The PDK used here is IHP SG13G2 with a modified .lib file: the timing, capacitance and power values were changed, while the .lef, .gds and wire RC files are unchanged. All results below are for the modified .lib, and differ from what the original PDK gives.

$ cat config.mk
export PLATFORM = ihp-sg13g2
export DESIGN_NAME = vga_sync_gen
export DESIGN_NICKNAME = d
export VERILOG_FILES = /design/src/rtl/vga_timing_pkg.sv /design/src/rtl/vga_pix_ce.sv /design/src/rtl/vga_sync_gen.sv
export SDC_FILE = /design/constraint.sdc
export NUM_CORES = 1
export LEC_CHECK = 0
export ABC_AREA = 1
export BUFFER_PORTS_ARGS = -buffer_cell sg13g2_buf_2
export CAP_MARGIN = 20
export CORE_MARGIN = 20
export CORE_UTILIZATION = 32
export DETAILED_ROUTE_END_ITERATION = 6
export GPL_TIMING_DRIVEN = 1
export LIB_FILES = /design/modified/sg13g2_stdcell_typ_1p20V_25C.lib
export PLACE_DENSITY_LB_ADDON = 0.15
export SLEW_MARGIN = 25
export SYNTH_ARGS = -nofsm -noshare
export SYNTH_HDL_FRONTEND = slang
export SYNTH_SLANG_ARGS = --single-unit
$ cat constraint.sdc
create_clock -name CLK -period 1.4 [get_ports CLK]
set_input_delay 0.14 -clock CLK [delete_from_list [all_inputs] [get_ports CLK]]
set_output_delay 0.14 -clock CLK [all_outputs]
set_load 0.005 [all_outputs]
$ cat src/rtl/vga_timing_pkg.sv
// Shared raster timing constants and coordinate type for the VGA pipeline.
package vga_timing_pkg;

  localparam int unsigned COORD_W = 10;
  typedef logic [COORD_W-1:0] coord_t;

  // Default 640x480 @ 60 Hz timing with a 25 MHz pixel rate from 50 MHz.
  localparam int unsigned DEF_PIX_DIV = 2;
  localparam int unsigned DEF_H_VIS   = 640;
  localparam int unsigned DEF_H_FP    = 16;
  localparam int unsigned DEF_H_SYNC  = 96;
  localparam int unsigned DEF_H_BP    = 48;
  localparam int unsigned DEF_V_VIS   = 480;
  localparam int unsigned DEF_V_FP    = 10;
  localparam int unsigned DEF_V_SYNC  = 2;
  localparam int unsigned DEF_V_BP    = 33;

  localparam int unsigned H_TOTAL = DEF_H_VIS + DEF_H_FP + DEF_H_SYNC + DEF_H_BP;
  localparam int unsigned V_TOTAL = DEF_V_VIS + DEF_V_FP + DEF_V_SYNC + DEF_V_BP;

  localparam int unsigned H_SYNC_START = DEF_H_VIS + DEF_H_FP;
  localparam int unsigned H_SYNC_END   = H_SYNC_START + DEF_H_SYNC;
  localparam int unsigned V_SYNC_START = DEF_V_VIS + DEF_V_FP;
  localparam int unsigned V_SYNC_END   = V_SYNC_START + DEF_V_SYNC;

  // Half-open range test lo <= v < hi on a coordinate.
  function automatic logic in_range(coord_t v, int unsigned lo, int unsigned hi);
    return (32'(v) >= lo) && (32'(v) < hi);
  endfunction

endpackage

$ cat src/rtl/vga_pix_ce.sv
// Clock-enable divider: one-clock PIX_CE strobe every PIX_DIV system clocks.
module vga_pix_ce #(
  parameter int unsigned PIX_DIV = 2
) (
  input  logic CLK,
  input  logic RST,
  output logic PIX_CE
);

  localparam int unsigned DIV_W = (PIX_DIV > 1) ? $clog2(PIX_DIV) : 1;
  localparam logic [DIV_W-1:0] DIV_LAST = DIV_W'(PIX_DIV - 1);

  logic [DIV_W-1:0] r_div_cnt;
  logic [DIV_W-1:0] w_div_nxt;
  logic             r_pix_ce;

  // Wrapping divider count.
  always_comb begin
    w_div_nxt = (r_div_cnt == DIV_LAST) ? '0 : r_div_cnt + 1'b1;
  end

  // Strobe is registered from the next count so it is high while the count sits at its last value.
  always_ff @(posedge CLK) begin
    if (RST) begin
      r_div_cnt <= '0;
      r_pix_ce  <= (PIX_DIV == 1);
    end else begin
      r_div_cnt <= w_div_nxt;
      r_pix_ce  <= (w_div_nxt == DIV_LAST);
    end
  end

  assign PIX_CE = r_pix_ce;

endmodule

$ cat src/rtl/vga_sync_gen.sv
// Raster counters plus registered sync/visible decode and frame-start pulse.
module vga_sync_gen
  import vga_timing_pkg::*;
#(
  parameter int unsigned PIX_DIV  = DEF_PIX_DIV,
  parameter int unsigned H_VIS    = DEF_H_VIS,
  parameter int unsigned H_FP     = DEF_H_FP,
  parameter int unsigned H_SYNC   = DEF_H_SYNC,
  parameter int unsigned H_BP     = DEF_H_BP,
  parameter int unsigned V_VIS    = DEF_V_VIS,
  parameter int unsigned V_FP     = DEF_V_FP,
  parameter int unsigned V_SYNC   = DEF_V_SYNC,
  parameter int unsigned V_BP     = DEF_V_BP,
  parameter bit          SYNC_POL = 1'b0
) (
  input  logic   CLK,
  input  logic   RST,
  output coord_t HC,
  output coord_t VC,
  output logic   VIDON,
  output logic   HSYNC,
  output logic   VSYNC,
  output logic   PIX_CE,
  output logic   FRAME_START
);

  localparam int unsigned H_TOT   = H_VIS + H_FP + H_SYNC + H_BP;
  localparam int unsigned V_TOT   = V_VIS + V_FP + V_SYNC + V_BP;
  localparam int unsigned HS_LO   = H_VIS + H_FP;
  localparam int unsigned HS_HI   = HS_LO + H_SYNC;
  localparam int unsigned VS_LO   = V_VIS + V_FP;
  localparam int unsigned VS_HI   = VS_LO + V_SYNC;
  localparam coord_t      H_LAST  = coord_t'(H_TOT - 1);
  localparam coord_t      V_LAST  = coord_t'(V_TOT - 1);
  localparam logic        SYNC_ON = SYNC_POL;

  // Coordinates must fit the 10-bit counters and the divider must be non-zero.
  if (H_TOT > 1024 || V_TOT > 1024) begin : g_bad_total
    $error("vga_sync_gen: H_TOTAL/V_TOTAL exceed 1024");
  end
  if (PIX_DIV < 1) begin : g_bad_div
    $error("vga_sync_gen: PIX_DIV must be at least 1");
  end

  logic   w_pix_ce;
  coord_t r_hc;
  coord_t r_vc;
  coord_t w_hc_nxt;
  coord_t w_vc_nxt;
  logic   w_vidon_nxt;
  logic   w_hs_on_nxt;
  logic   w_vs_on_nxt;
  logic   w_frame_nxt;
  logic   r_vidon;
  logic   r_hsync;
  logic   r_vsync;
  logic   r_frame_start;

  vga_pix_ce #(
    .PIX_DIV (PIX_DIV)
  ) u_pix_ce (
    .CLK    (CLK),
    .RST    (RST),
    .PIX_CE (w_pix_ce)
  );

  // Next raster position: advance on pixel ticks, line and frame wrap in one update.
  always_comb begin
    w_hc_nxt = r_hc;
    w_vc_nxt = r_vc;
    if (w_pix_ce) begin
      if (r_hc == H_LAST) begin
        w_hc_nxt = '0;
        w_vc_nxt = (r_vc == V_LAST) ? '0 : r_vc + 1'b1;
      end else begin
        w_hc_nxt = r_hc + 1'b1;
      end
    end
  end

  // Decode from the next position so registered outputs line up with the counters.
  always_comb begin
    w_vidon_nxt = in_range(w_hc_nxt, 0, H_VIS) && in_range(w_vc_nxt, 0, V_VIS);
    w_hs_on_nxt = in_range(w_hc_nxt, HS_LO, HS_HI);
    w_vs_on_nxt = in_range(w_vc_nxt, VS_LO, VS_HI);
    w_frame_nxt = w_pix_ce && (w_hc_nxt == '0) && (w_vc_nxt == '0);
  end

  // Counter and decode registers; reset parks the raster at the last back-porch position.
  always_ff @(posedge CLK) begin
    if (RST) begin
      r_hc          <= H_LAST;
      r_vc          <= V_LAST;
      r_vidon       <= 1'b0;
      r_hsync       <= ~SYNC_ON;
      r_vsync       <= ~SYNC_ON;
      r_frame_start <= 1'b0;
    end else begin
      r_hc          <= w_hc_nxt;
      r_vc          <= w_vc_nxt;
      r_vidon       <= w_vidon_nxt;
      r_hsync       <= w_hs_on_nxt ? SYNC_ON : ~SYNC_ON;
      r_vsync       <= w_vs_on_nxt ? SYNC_ON : ~SYNC_ON;
      r_frame_start <= w_frame_nxt;
    end
  end

  assign HC          = r_hc;
  assign VC          = r_vc;
  assign VIDON       = r_vidon;
  assign HSYNC       = r_hsync;
  assign VSYNC       = r_vsync;
  assign PIX_CE      = w_pix_ce;
  assign FRAME_START = r_frame_start;

endmodule

$ cat ihp-sg13g2_excerpts/config.mk
# From ihp-sg13g2/config.mk (excerpt)
# A value set with ?= is a default, which the design's own settings replace.
export DONT_USE_CELLS += \
sg13g2_lgcp_1 \
sg13g2_sighold \
sg13g2_slgcp_1 \
sg13g2_dfrbp_2
export CORE_MARGIN ?= 17.5
export PLACE_DENSITY ?= 0.65
export MIN_ROUTING_LAYER    ?= Metal2
export MAX_ROUTING_LAYER    ?= Metal5
$ cat ihp-sg13g2_excerpts/tech.lef
# From ihp-sg13g2/lef/sg13g2_tech.lef (excerpt)
LAYER Metal1
  TYPE ROUTING ;
  DIRECTION HORIZONTAL ;
  PITCH 0.42 ;
  WIDTH 0.16 ;
END Metal1
LAYER Metal2
  TYPE ROUTING ;
  DIRECTION VERTICAL ;
  PITCH 0.48 ;
  WIDTH 0.20 ;
END Metal2
LAYER Metal3
  TYPE ROUTING ;
  DIRECTION HORIZONTAL ;
  PITCH 0.42 ;
  WIDTH 0.20 ;
END Metal3
LAYER Metal4
  TYPE ROUTING ;
  DIRECTION VERTICAL ;
  PITCH 0.48 ;
  WIDTH 0.20 ;
END Metal4
LAYER Metal5
  TYPE ROUTING ;
  DIRECTION HORIZONTAL ;
  PITCH 0.42 ;
  WIDTH 0.20 ;
END Metal5
# From ihp-sg13g2/lef/sg13g2_stdcell.lef (excerpt)
SITE CoreSite
  CLASS CORE ;
  SIZE 0.48 BY 3.78 ;
END CoreSite
$ cat ihp-sg13g2_excerpts/setRC.tcl
# From ihp-sg13g2/setRC.tcl (excerpt)
# kohm/um and pF/um, for estimates until the routed wires are extracted.
set_layer_rc -layer Metal2 -resistance 2.53519E-03 -capacitance 1.69121E-04
set_layer_rc -layer Metal3 -resistance 1.54329E-03 -capacitance 1.82832E-04
set_layer_rc -layer Metal4 -resistance 6.31424E-04 -capacitance 1.66454E-04
set_layer_rc -layer Metal5 -resistance 6.84051E-04 -capacitance 8.57431E-05
set_wire_rc -signal -resistance 2.07259E-03 -capacitance 1.73072E-04
set_wire_rc -clock -resistance 2.48603E-03 -capacitance 1.44812E-04
$ cat ihp-sg13g2_excerpts/modified/cells.lib
/* modified .lib (not the original values) */
/* An excerpt, not the whole library; the values are the modified ones that the flow read. Cells:
   for some kinds of gate, the type with the most total area after synthesis of the first run. Some
   cells of the worst setup path after synthesis of the first run are included. Delay tables are
   given for some arcs of that path, cut to the rows and columns near its slews and loads. Where
   several tables fit an arc's edges, the slowest sets its delay; tables that set no delay on this
   path are left out. Further tables are examples, with their first few index points only. Other
   cells, attributes and tables are omitted. */
/* /design/modified/sg13g2_stdcell_typ_1p20V_25C.lib (modified) */
library (sg13g2_stdcell_typ_1p20V_25C) {
  delay_model : table_lookup;
  capacitive_load_unit (1,pf);
  leakage_power_unit : "1pW";
  time_unit : "1ns";
  voltage_unit : "1V";
  nom_voltage : 1.2;
  power_lut_template (POWER_7x7ds1) {
    variable_1 : input_transition_time;
    variable_2 : total_output_net_capacitance;
  }
  lu_table_template (TIMING_DELAY_7x7ds1) {
    variable_1 : input_net_transition;
    variable_2 : total_output_net_capacitance;
  }
  power_lut_template (passive_POWER_7x1ds1) {
    variable_1 : input_transition_time;
  }
  cell (sg13g2_a21oi_1) {
    area : 9.072;
    cell_leakage_power : 212.927;
    pin (Y) {
      direction : "output";
      function : "!((A1*A2)+B1)";
      max_capacitance : 0.3;
      timing () {
        related_pin : "A1";
        timing_sense : negative_unate;
        timing_type : combinational;
        cell_rise (TIMING_DELAY_7x7ds1) {
          index_1 ("0.0186, 0.0966, 0.174");
          index_2 ("0.001, 0.0234");
          values ( \
            "0.027677, 0.105435", \
            "0.0428622, 0.124586", \
            "0.0511746, 0.140687" \
          );
        }
      }
    }
    pin (A1) {
      direction : "input";
      capacitance : 0.00331531;
    }
    pin (A2) {
      direction : "input";
      capacitance : 0.00335444;
    }
    pin (B1) {
      direction : "input";
      capacitance : 0.00316612;
    }
  }
  cell (sg13g2_and2_1) {
    area : 9.072;
    cell_leakage_power : 232.561;
    pin (X) {
      direction : "output";
      function : "(A*B)";
      max_capacitance : 0.3;
      timing () {
        related_pin : "B";
        timing_sense : positive_unate;
        timing_type : combinational;
        cell_fall (TIMING_DELAY_7x7ds1) {
          index_1 ("0.0186, 0.0966, 0.174");
          index_2 ("0.001, 0.0234");
          values ( \
            "0.0387102, 0.074318", \
            "0.0613405, 0.0976607", \
            "0.0761431, 0.113312" \
          );
        }
      }
    }
    pin (A) {
      direction : "input";
      capacitance : 0.00256799;
    }
    pin (B) {
      direction : "input";
      capacitance : 0.00256148;
    }
  }
  cell (sg13g2_buf_8) {
    area : 23.5872;
    cell_leakage_power : 1246.84;
    pin (X) {
      direction : "output";
      function : "A";
      max_capacitance : 2.4;
      timing () {
        related_pin : "A";
        timing_sense : positive_unate;
        timing_type : combinational;
        cell_rise (TIMING_DELAY_7x7ds1) {
          index_1 ("0.0186, 0.0966");
          index_2 ("0.001, 0.1872");
          values ( \
            "0.0379919, 0.0875235", \
            "0.0637014, 0.114033" \
          );
        }
      }
    }
    pin (A) {
      direction : "input";
      capacitance : 0.00796618;
    }
  }
  cell (sg13g2_dfrbpq_1) {
    area : 48.9888;
    cell_leakage_power : 806.615;
    pin (Q) {
      direction : "output";
      function : "IQ";
      max_capacitance : 0.3;
      timing () {
        related_pin : "CLK";
        timing_sense : non_unate;
        timing_type : rising_edge;
        cell_rise (TIMING_DELAY_7x7ds1) {
          index_1 ("0.0186, 0.0966");
          index_2 ("0.001, 0.0234");
          values ( \
            "0.137555, 0.194969", \
            "0.170617, 0.228538" \
          );
        }
      }
    }
    pin (CLK) {
      direction : "input";
      capacitance : 0.00274198;
      internal_power () {
        rise_power (passive_POWER_7x1ds1) {
          index_1 ("0.0186, 0.0966");
          values ( \
            "0.0142504, 0.013752" \
          );
        }
      }
    }
    pin (D) {
      direction : "input";
      capacitance : 0.00140542;
    }
    pin (RESET_B) {
      direction : "input";
      capacitance : 0.00503579;
    }
    ff (IQ,IQN) {
      clear : "RESET_B'";
      clocked_on : "CLK";
      next_state : "D";
    }
  }
  cell (sg13g2_inv_1) {
    area : 5.4432;
    cell_leakage_power : 119.076;
    pin (Y) {
      direction : "output";
      function : "!(A)";
      max_capacitance : 0.3;
      internal_power () {
        related_pin : "A";
        rise_power (POWER_7x7ds1) {
          index_1 ("0.0186, 0.0966, 0.174");
          index_2 ("0.001, 0.0234, 0.039");
          values ( \
            "0.00159429, 0.00205016, 0.00204389", \
            "0.00159382, 0.00179639, 0.00187689", \
            "0.00178647, 0.00173791, 0.00178653" \
          );
        }
      }
    }
    pin (A) {
      direction : "input";
      capacitance : 0.00246601;
    }
  }
  cell (sg13g2_inv_2) {
    area : 7.2576;
    pin (Y) {
      direction : "output";
      function : "!(A)";
      max_capacitance : 0.6;
      timing () {
        related_pin : "A";
        timing_sense : negative_unate;
        timing_type : combinational;
        cell_fall (TIMING_DELAY_7x7ds1) {
          index_1 ("0.0186, 0.0966");
          index_2 ("0.001, 0.0468");
          values ( \
            "0.0086514, 0.0358335", \
            "0.0171091, 0.0586245" \
          );
        }
      }
    }
    pin (A) {
      direction : "input";
      capacitance : 0.0048804;
    }
  }
  cell (sg13g2_mux2_1) {
    area : 18.144;
    cell_leakage_power : 470.507;
    pin (X) {
      direction : "output";
      function : "(!S*A0)+(S*A1)";
      max_capacitance : 0.3;
      timing () {
        related_pin : "A0";
        timing_sense : positive_unate;
        timing_type : combinational;
        cell_rise (TIMING_DELAY_7x7ds1) {
          index_1 ("0.0186, 0.0966");
          index_2 ("0.001, 0.0234");
          values ( \
            "0.0528785, 0.100146", \
            "0.0766482, 0.124138" \
          );
        }
      }
    }
    pin (A0) {
      direction : "input";
      capacitance : 0.00261372;
    }
    pin (A1) {
      direction : "input";
      capacitance : 0.00271153;
    }
    pin (S) {
      direction : "input";
      capacitance : 0.00474729;
    }
  }
  cell (sg13g2_nand2_1) {
    area : 7.2576;
    cell_leakage_power : 142.992;
    pin (Y) {
      direction : "output";
      function : "!(A*B)";
      max_capacitance : 0.3;
    }
    pin (A) {
      direction : "input";
      capacitance : 0.0031168;
    }
    pin (B) {
      direction : "input";
      capacitance : 0.00321637;
    }
  }
  cell (sg13g2_nand3_1) {
    area : 9.072;
    pin (Y) {
      direction : "output";
      function : "!(A*B*C)";
      max_capacitance : 0.3;
      timing () {
        related_pin : "A";
        timing_sense : negative_unate;
        timing_type : combinational;
        cell_fall (TIMING_DELAY_7x7ds1) {
          index_1 ("0.0186, 0.0966, 0.174");
          index_2 ("0.001, 0.0234, 0.039");
          values ( \
            "0.0421724, 0.173033, 0.262374", \
            "0.0666438, 0.208398, 0.298247", \
            "0.0822079, 0.242236, 0.333863" \
          );
        }
      }
    }
    pin (A) {
      direction : "input";
      capacitance : 0.00311015;
    }
    pin (B) {
      direction : "input";
      capacitance : 0.00325025;
    }
    pin (C) {
      direction : "input";
      capacitance : 0.0032175;
    }
  }
  cell (sg13g2_nor2_1) {
    area : 7.2576;
    cell_leakage_power : 128.531;
    pin (Y) {
      direction : "output";
      function : "!(A+B)";
      max_capacitance : 0.3;
      internal_power () {
        related_pin : "B";
        rise_power (POWER_7x7ds1) {
          index_1 ("0.0186, 0.0966, 0.174");
          index_2 ("0.001, 0.0234");
          values ( \
            "0.00367142, 0.00435812", \
            "0.00353431, 0.00394181", \
            "0.00378758, 0.00390545" \
          );
        }
      }
    }
    pin (A) {
      direction : "input";
      capacitance : 0.00361841;
    }
    pin (B) {
      direction : "input";
      capacitance : 0.00347368;
    }
  }
  cell (sg13g2_nor2_2) {
    area : 10.8864;
    pin (Y) {
      direction : "output";
      function : "!(A+B)";
      max_capacitance : 0.3;
      timing () {
        related_pin : "B";
        timing_sense : negative_unate;
        timing_type : combinational;
        cell_rise (TIMING_DELAY_7x7ds1) {
          index_1 ("0.0966, 0.174, 0.3294");
          index_2 ("0.001, 0.0234, 0.039");
          values ( \
            "0.0417838, 0.107926, 0.145739", \
            "0.0503383, 0.130907, 0.172064", \
            "0.0622018, 0.166048, 0.216016" \
          );
        }
      }
    }
    pin (A) {
      direction : "input";
      capacitance : 0.00690595;
    }
    pin (B) {
      direction : "input";
      capacitance : 0.00666914;
    }
  }
  cell (sg13g2_o21ai_1) {
    area : 9.072;
    cell_leakage_power : 179.829;
    pin (Y) {
      direction : "output";
      function : "!((A1+A2)*B1)";
      max_capacitance : 0.3;
      timing () {
        related_pin : "B1";
        timing_sense : negative_unate;
        timing_type : combinational;
        when : "(!A1 * A2)";
        cell_fall (TIMING_DELAY_7x7ds1) {
          index_1 ("0.0186, 0.0966");
          index_2 ("0.001, 0.0234, 0.039");
          values ( \
            "0.0192355, 0.0790152, 0.119502", \
            "0.0323308, 0.10389, 0.144986" \
          );
        }
      }
    }
    pin (A1) {
      direction : "input";
      capacitance : 0.00384357;
    }
    pin (A2) {
      direction : "input";
      capacitance : 0.00380828;
    }
    pin (B1) {
      direction : "input";
      capacitance : 0.00365898;
    }
  }
  cell (sg13g2_tiehi) {
    area : 7.2576;
    cell_leakage_power : 90.5831;
    pin (L_HI) {
      direction : "output";
      function : "1";
    }
  }
  cell (sg13g2_xnor2_1) {
    area : 14.5152;
    cell_leakage_power : 212.296;
    pin (Y) {
      direction : "output";
      function : "!(A^B)";
      max_capacitance : 0.3;
    }
    pin (A) {
      direction : "input";
      capacitance : 0.00539692;
    }
    pin (B) {
      direction : "input";
      capacitance : 0.00488478;
    }
  }
  cell (sg13g2_xor2_1) {
    area : 14.5152;
    pin (X) {
      direction : "output";
      function : "(A^B)";
      max_capacitance : 0.3;
      timing () {
        related_pin : "B";
        timing_sense : positive_unate;
        timing_type : combinational;
        when : "!A";
        cell_rise (TIMING_DELAY_7x7ds1) {
          index_1 ("0.0186, 0.0966");
          index_2 ("0.001, 0.0234");
          values ( \
            "0.0404238, 0.109807", \
            "0.057335, 0.127891" \
          );
        }
      }
    }
    pin (A) {
      direction : "input";
      capacitance : 0.00551546;
    }
    pin (B) {
      direction : "input";
      capacitance : 0.00493019;
    }
  }
}
(results with the modified .lib)
# Use of the excerpt's cells after synthesis of the first run
# synth_cell_usage
lib_cell	count	area_um2
dfrbpq_1	25	1224.7
nor2_1	32	232.2
inv_1	33	179.6
nand2_1	20	145.2
xnor2_1	9	130.6
and2_1	14	127.0
a21oi_1	11	99.8
o21ai_1	6	54.4
nand3_1	5	45.4
buf_8	1	23.6
nor2_2	2	21.8
mux2_1	1	18.1
xor2_1	1	14.5
inv_2	1	7.3
tiehi	1	7.3
types not in the excerpt (12)	27	301.2
all cells	189	2632.7

# Slew, load and delay along the worst setup path after synthesis of the first run
# No wires, ideal clock.
# synth_launch
path_type	register to register
launch_clk_at_ns	0.0000
# synth_path_arcs
lib_cell	arc	edges	in_slew_ns	fanout	load_pF	arc_delay_ns	t_out_ns
dfrbpq_1	CLK to Q	rise to rise	0.0000	5	0.0173	0.1713	0.1713
and3_1	C to X	rise to rise	0.0700	1	0.0081	0.0921	0.2633
buf_8	A to X	rise to rise	0.0328	9	0.0294	0.0502	0.3136
nand3_1	A to Y	rise to fall	0.0195	2	0.0098	0.0939	0.4075
nor2_2	B to Y	fall to rise	0.1038	2	0.0099	0.0693	0.4768
inv_2	A to Y	rise to fall	0.0584	4	0.0156	0.0240	0.5008
nor3_2	C to Y	fall to rise	0.0181	2	0.0061	0.0562	0.5569
and2_2	A to X	rise to rise	0.0610	3	0.0121	0.0761	0.6331
xor2_1	B to X	rise to rise	0.0279	2	0.0064	0.0593	0.6924
nand2_1	A to Y	rise to fall	0.0453	1	0.0024	0.0426	0.7350
inv_1	A to Y	fall to rise	0.0305	2	0.0071	0.0210	0.7560
o21ai_1	B1 to Y	rise to fall	0.0195	1	0.0025	0.0234	0.7794
and2_1	B to X	fall to fall	0.0256	1	0.0014	0.0414	0.8208
# synth_path_end
t_arrival_ns	0.8208
required_time_ns	1.2994
slack_ns	0.4786

(results with the modified .lib)
==> results of run 1 <==
[registers in the layout, summed over array words and instances (netlist names)]
signal           cells
HSYNC                1
HC                  10
FRAME_START          1
VSYNC                1
VC                  10
u_pix_ce.PIX_CE      1
VIDON                1
[logic make-up (layout without fill, tap and decap cells)]
group,count (synthesis),count (layout),share of synthesized area (%)
AO/OA/AOI/OAI,18,18,6.27
XOR/XNOR,10,10,5.51
buffers and inverters,37,71,8.61
flip-flops,25,25,46.5
multiplexers,1,1,0.689
other,1,25,0.276
AND/OR/NAND/NOR,97,97,32.1
[where the power goes]
part	internal, mW	switching (mW)	total, mW
Combinational	0.149	0.171	0.319
Sequential	1.28	0.0332	1.31
Clock	0.215	0.155	0.370
Total	1.64	0.359	2.00
[worst max-delay path, delay by kind of cell (launching register included)]
family	cells	cell delay [ns]
and+or+nand+nor	7	0.59
buffers and inverters	2	0.13
DFF	1	0.19
xor gates and xnor gates	1	0.07
[how the worst min path moves through the flow]
stage	from	endpoint	slack, ns
2_1_floorplan	RST	VC[9]	0.22
3_3_place_gp	u_pix_ce.PIX_CE	u_pix_ce.PIX_CE	0.24
3_5_place_dp	HC[3]	HC[3]	0.24
4_1_cts	RST	VC[8]	0.14
5_1_grt	RST	VC[8]	0.14
6_report	RST	VC[8]	0.14
[synth_stat cells (2+ instances only)]
cell type   n  area share, %
nor3_2      2            1.2
dfrbpq_1   25             47
and3_1      8            3.9
xnor2_1     9            5.0
nor2_1     32            8.8
inv_1      33            6.8
nor3_1      8            2.8
a21oi_1    11            3.8
nand2_1    20            5.5
nand3_1     5            1.7
and2_1     14            4.8
nor2_2      2           0.83
o21ai_1     6            2.1
[per-stage QoR]
stage	setup slack, ns	utilization, %	instances
3_5_place_dp	0.308	38.6	239
4_1_cts	0.296	39.7	247
3_3_place_gp	0.326	38.6	239
2_1_floorplan	0.479	-	213
5_1_grt	0.213	39.7	247
6_report	0.317	39.7	247
[layout make-up]
type	count	area, um2	area share [%]
clock buffer	5	72.6	2.33
tie	25	181	5.83
clock inverter	3	16.3	0.524
sequential	25	1220	39.3
timing repair buffer	29	258	8.28
multi-input combinational	126	1170	37.7
inverter	34	187	6.00
[routing by layer]
metal	share of wire, %	vias to the layer above
Metal5	0	-
Metal4	0.57	0
Metal3	48	6
Metal2	52	503
Metal1	-	700
==> flow_summary.toml, run 1 <==
[outcome]
outcome = "finished, final reports clean"

[timing]
fmax_ghz = 0.923
clock_skew_ns = 0.00225
slew_headroom_pct = 94.4
worstMarginPinSlew_ns = 0.140
slew_viol_final = 0
fin_tns_setup_ns = 0
fin_crit_sh_pct = 77.4
rsz0062_at_grt = "no"
fin_hold_ws_ns = 0.142
finalCriticalPeriod_ns = 1.08
finalHoldViolations = 0
drv_fanout = 0
finalSetupViolations = 0

[detailed_routing]
ant_nets = 0
metal4WireLength_um = 27
drtIter0Drc = 30
first_pass_iters = 4
wirelength_um = 4760
drc = 0
wire_per_inst_um = 19.3
metal2_length_um = 2450
dr_total_vias = 1209
vias_per_cell = 4.89
wl_metal3_um = 2280

[global_route]
grt_max_degree = 9
use_metal3_pct = 7.28
grt_antenna_before_repair = 0
gr-usage-metal2_pct = 9.35
grt_pass1_vias = 1311
overflow = 0
grt_use_metal4_pct = 0
grt_use_total_pct = 4.10
grt_busiest_layer = "Metal2"
grt_pass1_wl_um = 7750

[placed_design]
gp_congestion = 0.496
hpwlAfterDp_um = 4020
io_buffers = 26
place_area_mm2 = 0.00302

[critical_path]
reg2reg_depth = 10
max_stage_delay_ns = 0.19
crit_path_start = "u_pix_ce.PIX_CE"
endpoint = "FRAME_START"
path_max_fanout = 5
path_cells = "and3_1 > buf_1 > nand2_1 > inv_1 > and3_1 > nand2_1 > xnor2_1 > nor2_1 > and3_1 > and4_1"
worst_path_most_repeated_cell = "and3_1"
r2r_slack_ns = 0.32
r2r-end = "FRAME_START"
cp.arrival_ns = 1.11
crit_slowest_cell = "dfrbpq_1"
r2r-start = "u_pix_ce.PIX_CE"
cp-end-kind = "flop"
required_ns = 1.43
start_kind = "flop"
critPathKind = "flop to flop"

[synth]
syn-cell-area_mm2 = 0.00263
syn_area_per_cell_um2 = 13.9
ys_warn_count = 1
synthCells = 189
ys_dominant_reg_cell = "dfrbpq_1"
ys_types = 27
ys_ff_latch = 25
ys_seq_area_share_pct = 46.5

[clock_tree]
h-tree-depth = 2
cts-resized-gates = 0
cts_max_path_buffers = 2
cts.sinks = 25
postCtsHoldBufs = 0
clk_pin_slew_ns = 0.03
cts_buffers = 5
cts_setup_buffers = 0
clk_latency_ns = 0.13
cts_root_buffer = "buf_4"
cts_tree = "built"

[floorplanning]
die_area_mm2 = 0.0171
floorplan.initialDensity_pct = 33.6
core_area_mm2 = 0.00785
die_h_um = 131
tapCellCount = 0
num_io_pins = 27
core.rowCount = 23
die_w_um = 131

[layout]
layout_commonest_cell = "inv_1"
finalInstanceArea_mm2 = 0.00311
most-common-layout-cells = "inv_1, nor2_1, buf_2, dfrbpq_1, tiehi"
drive_above_1_share_pct = 15.4
nFillCells = 538
antennaDiodeCount = 0
syn2layout_area_growth_pct = 18.3
fin_nets = 248

[worst_hold_path]
hold_depth = 2
hp-class = "primary input to flop"

[power]
ir_drop_v = 0.00312
p_per_area_mw_per_mm2 = 643
power_leakage_nw = 468
total_power_mw = 2.00

[job]
cap_viol_max_count = 0
Note: power is estimated with default switching activity, not from simulation.
==> run 2, diff against run 1 <==
==> constraint.sdc (replaced) <==
create_clock -name CLK -period 1.1 [get_ports CLK]
set_input_delay 0.11 -clock CLK [delete_from_list [all_inputs] [get_ports CLK]]
set_output_delay 0.11 -clock CLK [all_outputs]
set_load 0.005 [all_outputs]
(results with the modified .lib)
==> flow_summary.toml, run 2 (synthesis results as in run 1) <==
[job]
cap_viol_max_count = 0

[clock_tree]
cts_setup_buffers = 0
clk_latency_ns = 0.13
clk_pin_slew_ns = 0.03
cts_buffers = 5
cts-resized-gates = 0
cts_max_path_buffers = 2
cts.sinks = 25
h-tree-depth = 2
postCtsHoldBufs = 0
cts_tree = "built"
cts_root_buffer = "buf_4"

[placed_design]
gp_congestion = 0.498
io_buffers = 26
place_inst = 250
hpwlAfterDp_um = 4320
pre_cts_slack_ns = 0.0765

[timing]
finalSetupViolations = 0
worstMarginPinSlew_ns = 0.149
finalCriticalPeriod_ns = 1.02
fmax_ghz = 0.977
clock_skew_ns = 0.00353
slew_headroom_pct = 94.1
fin_crit_sh_pct = 93.1
drv_fanout = 0
rsz0062_at_grt = "no"
fin_ws_ns = 0.0759
fin_tns_setup_ns = 0
finalHoldViolations = 0
slew_viol_final = 0

[floorplanning]
core_area_mm2 = 0.00785
floorplan.initialDensity_pct = 33.6
tapCellCount = 0
die_area_mm2 = 0.0171
die_w_um = 131
num_io_pins = 27
core.rowCount = 23
die_h_um = 131

[layout]
layout_commonest_cell = "inv_1"
antennaDiodeCount = 0
most-common-layout-cells = "inv_1, nor2_1, buf_2, dfrbpq_1, tiehi"
drive_above_1_share_pct = 15.5
fin_nets = 259
layout.cells.non_filler = 258
syn2layout_area_growth_pct = 21.8

[detailed_routing]
wl_metal3_um = 2500
metal2_length_um = 2650
wirelength_um = 5170
wire_per_inst_um = 20.0
dr_total_vias = 1294
first_pass_iters = 4
metal4WireLength_um = 22
top_layer = "Metal4"
ant_nets = 0
drc = 0
vias_per_cell = 5.02
drtIter0Drc = 62

[global_route]
grt_use_total_pct = 4.44
grt_pass1_vias = 1411
overflow = 0
grt_max_degree = 9
grt_pass1_wl_um = 8470
grt_antenna_before_repair = 0

[outcome]
outcome = "finished, final reports clean"

[power]
p_per_area_mw_per_mm2 = 806
power.switching_mw = 0.478
p_seq_share_pct = 64.0
power_leakage_nw = 461
clockPowerShare_pct = 18.5
ir_drop_v = 0.00798
swShare_pct = 18.5
p_int_mw = 2.11
power_frac_comb_pct = 17.4

[critical_path]
start_kind = "flop"
cp.arrival_ns = 1.05
path_max_fanout = 5
critPathKind = "flop to flop"
cp-end-kind = "flop"
required_ns = 1.13

[worst_hold_path]
hp-class = "primary input to flop"
==> run 2: changes by cell type in the layout (fill, tap and decap cells not counted), sizes merged <==
cell / previous run / this run
buf: 34 / 45
==> run 2: path summary, 6_finish.rpt <==
kind	start	end	slack, ns	depth (start not counted)
worst max register to register	HC[8]	FRAME_START	0.08	9
worst min-delay path	RST	u_pix_ce.PIX_CE	0.11	2
worst max-delay path	HC[8]	FRAME_START	0.08	9
worst min register to register	HC[3]	HC[3]	0.26	2
==> run 2: area by class of cell <==
class | instances | area, um2
clock buffers | 5 | 72.6
flip-flops and latches | 25 | 1220
clock inverters | 3 | 16.3
repair buffers | 40 | 337
multi-input cells | 126 | 1190
tie cells | 25 | 181
fillers | 538 | 4640
inverters | 34 | 187
==> run 2: critical path, cell delays in order, from the launching register on <==
cell,delay [ns]
dfrbpq_1,0.20
nand2_2,0.08
nor2_1,0.08
nand2_2,0.09
nor2_2,0.08
a22oi_1,0.07
o21ai_1,0.12
o21ai_1,0.06
nor2_1,0.06
and4_1,0.10
==> run 2: power by group through the flow <==
stage	Sequential (mW)	Combinational, mW	Clock (mW)
3_5_place_dp	1.67	0.452	0
6_report	1.66	0.451	0.480
4_1_cts	1.66	0.453	0.496
2_1_floorplan	1.68	0.298	0
5_1_grt	1.66	0.506	0.535
3_3_place_gp	1.67	0.451	0
==> run 2: routing by layer <==
layer	vias up	global-route usage (%)
Metal5	-	0
Metal4	0	0
Metal3	6	7.52
Metal2	566	10.6
Metal1	722	-
==> run 2: per-stage QoR <==
stage | cell area [um2] | utilization (%) | hold slack, ns | total power, mW
final | 3210 | 40.9 | 0.113 | 2.59
after global routing | 3210 | 40.9 | 0.111 | 2.70
after CTS | 3190 | 40.7 | 0.111 | 2.61
after detailed placement | 3100 | 39.6 | 0.249 | 2.12
after global placement | 3100 | 39.6 | 0.241 | 2.12
after floorplan | 2810 | - | 0.194 | 1.97
